File: config.mk
export PLATFORM = ihp-sg13g2
export DESIGN_NAME = icache_sa
export DESIGN_NICKNAME = d
export VERILOG_FILES = /design/src/rtl/icache_pkg.sv /design/src/rtl/icache_victim_sel.sv /design/src/rtl/icache_sa.sv
export SDC_FILE = /design/constraint.sdc
export NUM_CORES = 2
export LEC_CHECK = 0
export BUFFER_PORTS_ARGS = -buffer_cell sg13g2_buf_2
export CORE_AREA = 17 17 961 964
export CTS_CLUSTER_DIAMETER = 80
export CTS_CLUSTER_SIZE = 6
export DETAILED_ROUTE_END_ITERATION = 6
export DIE_AREA = 0 0 978 981
export PLACE_DENSITY_LB_ADDON = 0.2
export SLEW_MARGIN = 10
export SYNTH_ARGS = -nofsm -noshare
export SYNTH_HDL_FRONTEND = slang
export SYNTH_SLANG_ARGS = --single-unit
File: constraint.sdc
create_clock -name Clk -period 5.55 [get_ports Clk]
set_input_delay 1.665 -clock Clk [delete_from_list [all_inputs] [get_ports Clk]]
set_output_delay 1.665 -clock Clk [all_outputs]
set_load 0.02 [all_outputs]
File: src/rtl/icache_pkg.sv
// Shared types and default geometry for the set-associative instruction cache.
package icache_pkg;

    localparam int unsigned DEF_ADDR_W     = 64;
    localparam int unsigned DEF_INST_W     = 32;
    localparam int unsigned DEF_SETS       = 8;
    localparam int unsigned DEF_WAYS       = 2;
    localparam int unsigned DEF_LINE_WORDS = 4;

    localparam int unsigned OFF_W  = $clog2(DEF_INST_W / 8);
    localparam int unsigned WORD_W = $clog2(DEF_LINE_WORDS);
    localparam int unsigned SET_W  = $clog2(DEF_SETS);
    localparam int unsigned TAG_W  = DEF_ADDR_W - OFF_W - WORD_W - SET_W;

    typedef enum logic [1:0] {
        IDLE,
        REQ,
        RECV
    } state_t;

    // Index width that never collapses to zero bits for single-entry dimensions.
    function automatic int unsigned idx_w(input int unsigned n);
        return (n > 1) ? $clog2(n) : 1;
    endfunction

endpackage

File: src/rtl/icache_victim_sel.sv
// Replacement choice for one set: lowest invalid way, else the round-robin pointer.
module icache_victim_sel #(
    parameter int unsigned WAYS     = 2,
    parameter int unsigned WAY_BITS = 1
) (
    input  logic [WAYS-1:0]     valid,
    input  logic [WAY_BITS-1:0] rr_ptr,
    output logic [WAY_BITS-1:0] victim
);

    // Descending scan so the lowest-index invalid way wins.
    always_comb begin
        victim = rr_ptr;
        for (int w = int'(WAYS) - 1; w >= 0; w--) begin
            if (!valid[w]) victim = WAY_BITS'(w);
        end
    end

endmodule

File: src/rtl/icache_sa.sv
// Blocking set-associative I-cache: combinational hit path, single-line refill FSM.
module icache_sa
    import icache_pkg::*;
#(
    parameter int unsigned ADDR_W     = DEF_ADDR_W,
    parameter int unsigned INST_W     = DEF_INST_W,
    parameter int unsigned SETS       = DEF_SETS,
    parameter int unsigned WAYS       = DEF_WAYS,
    parameter int unsigned LINE_WORDS = DEF_LINE_WORDS
) (
    input  logic              Clk,
    input  logic              Rst,
    input  logic [ADDR_W-1:0] PcIn,
    input  logic              PcValid,
    input  logic              Flush,
    output logic [INST_W-1:0] InstOut,
    output logic              InstValid,
    output logic              CacheMiss,
    output logic              MemReqValid,
    input  logic              MemReqReady,
    output logic [ADDR_W-1:0] MemReqAddr,
    input  logic              MemRspValid,
    input  logic [INST_W-1:0] MemRspData
);

    localparam int unsigned OFF_BITS  = $clog2(INST_W / 8);
    localparam int unsigned WORD_BITS = $clog2(LINE_WORDS);
    localparam int unsigned SET_BITS  = $clog2(SETS);
    localparam int unsigned LINE_SH   = OFF_BITS + WORD_BITS;
    localparam int unsigned TAG_SH    = LINE_SH + SET_BITS;
    localparam int unsigned TAG_BITS  = ADDR_W - TAG_SH;
    localparam int unsigned WI_BITS   = idx_w(LINE_WORDS);
    localparam int unsigned WAY_BITS  = idx_w(WAYS);

    state_t state, state_nxt;

    logic [INST_W-1:0]   data_q  [SETS][WAYS][LINE_WORDS];
    logic [TAG_BITS-1:0] tag_q   [SETS][WAYS];
    logic [WAYS-1:0]     valid_q [SETS];
    logic [WAY_BITS-1:0] rr_q    [SETS];

    logic [ADDR_W-1:0]   line_q;
    logic [SET_BITS-1:0] set_q;
    logic [WAY_BITS-1:0] victim_q;
    logic [WI_BITS-1:0]  beat_q;
    logic                discard_q;
    logic                req_q;

    logic [WI_BITS-1:0]  pc_word;
    logic [SET_BITS-1:0] pc_set;
    logic [TAG_BITS-1:0] pc_tag;
    logic [TAG_BITS-1:0] line_tag;
    logic [WAY_BITS-1:0] victim_c;
    logic [WAY_BITS-1:0] hit_way;
    logic [WAY_BITS-1:0] rr_nxt;
    logic                hit_any;
    logic                hit_c;
    logic                beat_c;
    logic                last_beat;

    assign pc_word  = WI_BITS'((PcIn >> OFF_BITS) & ADDR_W'(LINE_WORDS - 1));
    assign pc_set   = SET_BITS'(PcIn >> LINE_SH);
    assign pc_tag   = TAG_BITS'(PcIn >> TAG_SH);
    assign line_tag = TAG_BITS'(line_q >> TAG_SH);
    assign rr_nxt   = WAY_BITS'((32'(victim_q) + 32'd1) % WAYS);

    icache_victim_sel #(
        .WAYS     (WAYS),
        .WAY_BITS (WAY_BITS)
    ) u_victim_sel (
        .valid  (valid_q[pc_set]),
        .rr_ptr (rr_q[pc_set]),
        .victim (victim_c)
    );

    // Tag compare across the ways of the addressed set.
    always_comb begin
        hit_any = 1'b0;
        hit_way = '0;
        for (int unsigned w = 0; w < WAYS; w++) begin
            if (valid_q[pc_set][w] && (tag_q[pc_set][w] == pc_tag)) begin
                hit_any = 1'b1;
                hit_way = WAY_BITS'(w);
            end
        end
    end

    assign hit_c       = PcValid && hit_any && (state == IDLE) && !Flush;
    assign InstValid   = hit_c;
    assign InstOut     = hit_c ? data_q[pc_set][hit_way][pc_word] : '0;
    assign CacheMiss   = (PcValid && !hit_c) || (state != IDLE);
    assign MemReqValid = req_q;
    assign MemReqAddr  = line_q;

    assign beat_c    = (state == RECV) && MemRspValid;
    assign last_beat = beat_c && (beat_q == WI_BITS'(LINE_WORDS - 1));

    always_comb begin
        state_nxt = state;
        unique case (state)
            IDLE:    if (PcValid && !hit_any && !Flush) state_nxt = REQ;
            REQ:     if (MemReqReady) state_nxt = RECV;
            RECV:    if (last_beat) state_nxt = IDLE;
            default: state_nxt = IDLE;
        endcase
    end

    always_ff @(posedge Clk) begin
        if (!Rst) state <= IDLE;
        else      state <= state_nxt;
    end

    // Refill bookkeeping: latch the missing line, count beats, remember flushes.
    always_ff @(posedge Clk) begin
        if (!Rst) begin
            req_q     <= 1'b0;
            line_q    <= '0;
            set_q     <= '0;
            victim_q  <= '0;
            beat_q    <= '0;
            discard_q <= 1'b0;
        end else begin
            req_q <= (state_nxt == REQ);
            if ((state == IDLE) && (state_nxt == REQ)) begin
                line_q    <= (PcIn >> LINE_SH) << LINE_SH;
                set_q     <= pc_set;
                victim_q  <= victim_c;
                beat_q    <= '0;
                discard_q <= 1'b0;
            end else if (Flush) begin
                discard_q <= 1'b1;
            end
            if (beat_c) beat_q <= last_beat ? '0 : beat_q + WI_BITS'(1);
        end
    end

    // Flush beats a completing refill, so a coincident last beat is discarded.
    always_ff @(posedge Clk) begin
        if (!Rst) begin
            for (int unsigned s = 0; s < SETS; s++) begin
                valid_q[s] <= '0;
                rr_q[s]    <= '0;
            end
        end else begin
            if (Flush) begin
                for (int unsigned s = 0; s < SETS; s++) valid_q[s] <= '0;
            end else if (last_beat && !discard_q) begin
                valid_q[set_q][victim_q] <= 1'b1;
            end
            if (last_beat) rr_q[set_q] <= rr_nxt;
        end
    end

    always_ff @(posedge Clk) begin
        if (Rst && beat_c) data_q[set_q][victim_q][beat_q] <= MemRspData;
        if (Rst && last_beat) tag_q[set_q][victim_q] <= line_tag;
    end

endmodule

==> results by group <==
Run status
  • Status: finished, violations left
  • Failing checks: fanout limit, setup timing

Routing
  • WL Metal2: 312 mm
  • Iteration-0 DRC count of the detailed router: 2999
  • Routed length on Metal3: 280 mm
  • Max layer used: Metal5
  • Post-route ant nets: 0
  • Vias: 79900
  • # DRC: 0
  • Routed wl Metal4: 4.71 mm
  • 1st-pass router iterations: 5
  • Drt total wl: 597 mm
  • Vias per cell: 6.03
  • Post-DR wirelength/cell: 45.0 um

Power and ir drop
  • Sequential power share: 51.1%
  • Clock power share: 45.5%
  • Pwr Density: 184 nW/um2
  • Internal power: 49500 uW
  • Worst VDD drop: 5.45 mV
  • Switch Pwr: 9090 uW
  • Sw frac: 15.5%
  • Lkg Pwr: 38.2 uW
  • Design Power: 58700 uW
  • Comb power frac: 3.3%

Clock tree
  • Clock tree buffer depth: 5
  • TritonCTS clock tree: built
  • Clk root buf: buf_16
  • CTS clk-pin slew, worst paths: 20 ps
  • CTS H-tree depth: 7
  • Clk sinks: 3050
  • TritonCTS buffer count: 710
  • Clock Latency Late Sink: 580 ps
  • Cts hold-fix bufs: 0

Placed design
  • Final Wtd Congestion: 0.450
  • DP Wirelength: 447 mm
  • Port Buffer Count: 194

Synth
  • Synth area leader: dfrbpq_1
  • Mapped Cells: 8753
  • Post-synthesis instance area: 257000 um2
  • Leading post-synthesis cells by cell area: dfrbpq_1 (58%), mux2_1 (22%), mux4_1 (13%), buf_1 (1.5%), buf_2 (1.1%)
  • Yosys top cell area share: 58.0%
  • Synth warnings: 1
  • Synthesized flop and latch total: 3050
  • Synth cell types: 35
  • Main synth FF type: dfrbpq_1
  • Post-synthesis sequential area ratio: 58.0%
  • Syn_area_per_cell: 29.4 um2

Timing
  • Final worst slack: -513 ps
  • FMAX: 165 MHz
  • Final Slew Violations: 0
  • Slew margin rel.: 55.9%
  • Fin Hold WS: 287 ps
  • Max-fanout violation count: 5
  • RSZ-0062 raised after global routing: yes
  • Period minus WS final: 6060 ps
  • Clk_skew: 22.6 ps
  • Final number of setup-violating endpoints: 34
  • Hold Vio Cnt, Final: 0
  • Worst-margin pin slew: 1100 ps
  • Final period utilization: 109%

Cells and area
  • Commonest cells after routing, fill and taps aside: mux2_1 (3175), dfrbpq_1 (3050), tiehi (3050)
  • Area grow syn2layout: 23.8%
  • Most common cell after layout, fill and taps aside: mux2_1
  • Nets: 13300
  • Share of cells above drive strength 1: 10.6%

Setup path
  • CP endpoint kind: output pin
  • Worst-path maximum fanout: 8
  • Worst-path cell chain: buf_16, buf_8, buf_8, buf_4, buf_8, mux4_1, mux2_1, xor2_1, buf_4, nor4_2, buf_2, nand2_2, buf_4, nor4_2, a22oi_1, buf_1, nor2b_2, buf_8, buf_16, and2_2, buf_8
  • WS Path Type: input port to output pin
  • Worst path arrival time: 4400 ps
  • Reg2Reg Setup Slack: 1390 ps
  • CP required: 3880 ps
  • Buf/Inv on CP: 12
  • Most common cell type on the critical path: buf_8
  • CP max stage cell: mux4_1
  • CP Launch Type: input port
  • Critical Path Max Stage Delay: 250 ps
  • Crit-path leading delay family: buffers and inverters

Global route
  • GR Util All Layers: 7.86%
  • Pin count of the biggest net entering global routing: 17
  • Initial antenna violation count: 10
  • Global route overflow: 0
  • Number of global-route vias before repair: 90300
  • First-pass GRT wire length: 837 mm

Min path
  • Min-delay worst type: register to register

Die
  • Starting Density: 28.9%
  • Die width: 978 um
  • Die footprint: 959000 um2
  • I/O pin total: 201
  • Die Y: 981 um
  • Std-Cell Rows: 250
  • # Taps: 0
  • Core ar.: 892000 um2

Run
  • Max-cap viol count: 0
## cells in the mapped netlist, types with 17 or more instances
master and n:
and2_1 158, buf_8 53, o21ai_1 31, nor2b_1 26, nor2_1 62, nand4_1 20
mux4_1 880, buf_1 542, xor2_1 45, buf_4 107, xnor2_1 58, buf_2 309
mux2_1 3176, inv_1 22, dfrbpq_1 3050, nand2_1 81, buf_16 30, nand2b_1 17
## path summary, 6_finish.rpt
| check | start | end | cells after the start |
|---|---|---|---|
| max | PcIn[6] | InstOut[1] | 21 |
| max reg2reg | tag_q[6][54] | MemReqAddr[13] | 40 |
| min reg2reg | valid_q[0][0] | valid_q[0][0] | 2 |
| min | valid_q[0][0] | valid_q[0][0] | 2 |
## registers in the layout, indices dropped and copies added, names as in the netlist
| name | count |
|---|---|
| MemReqAddr | 58 |
| beat_q | 2 |
| data_q | 2048 |
| discard_q | 1 |
| rr_q | 8 |
| set_q | 2 |
| state | 2 |
| tag_q | 912 |
| valid_q | 16 |
| victim_q | 1 |
## repair_timing
| item | in CTS | in global routing |
|---|---|---|
| hold endpoints to repair | 0 | 0 |
| gates cloned | 0 | 0 |
| setup buffers | 49 | 24 |
| pin swaps | 41 | 17 |
| gates resized for setup | 97 | 53 |
| setup endpoints to repair | 34 | 99 |
## metal layers
layer | vias to the layer above | GRT usage (%)
Metal1 | 41700 | -
Metal2 | 37600 | 18.2
Metal3 | 562 | 13.6
Metal4 | 2 | 0.0592
Metal5 | - | 0
## kinds of logic after synthesis
| group | Yosys count | share of synthesized area [%] |
|---|---|---|
| multiplexers | 4056 | 35.4 |
| flip-flops | 3050 | 58.0 |
| buffers and inverters | 1064 | 4.28 |
| AND/OR/NAND/NOR | 420 | 1.48 |
| XOR/XNOR | 103 | 0.581 |
| AO/OA/AOI/OAI | 58 | 0.215 |
| other | 2 | 0.00564 |
## power groups by stage
stage / combinational, uW / clock [uW] / sequential (uW)
after floorplan: 1430 / 0 / 30200
after global placement: 1910 / 0 / 30200
after detailed placement: 1920 / 0 / 30200
after CTS: 1940 / 26900 / 30000
after global routing: 2120 / 27800 / 30000
final: 1960 / 26700 / 30000
## worst register-to-register path: cells and delay by family, from the launching register on
| family | cells | stage delay (ps) |
|---|---|---|
| AOI/OAI and AO/OA | 1 | 110 |
| and+or+nand+nor | 4 | 790 |
| xor gates and xnor gates | 1 | 140 |
| DFF | 1 | 180 |
| buffers and inverters | 31 | 2350 |
| muxes | 3 | 450 |
## cell type report
class | count | area (um2)
multi-input cells | 4637 | 97100
fillers | 53100 | 573000
inverters | 23 | 131
repair buffers | 1755 | 17600
tie cells | 3054 | 22200
clock inverters | 14 | 96.2
diodes | 2 | 10.9
clock buffers | 712 | 32300
flip-flops and latches | 3050 | 149000
## per-stage QoR
stage / setup TNS (ps) / cells / utilization (%) / cell area, um2 / worst slack, ps
2_1_floorplan: 0 / 11800 / - / 280000 / 462
3_3_place_gp: -36300 / 12500 / 31.9 / 285000 / -1210
3_5_place_dp: -42310 / 12500 / 31.9 / 285000 / -1400
4_1_cts: -31520 / 13200 / 35.7 / 318000 / -620
5_1_grt: -24410 / 13200 / 35.7 / 319000 / -764
6_report: -15690 / 13200 / 35.8 / 319000 / -513
No activity file was read; power rests on OpenSTA's default activity.
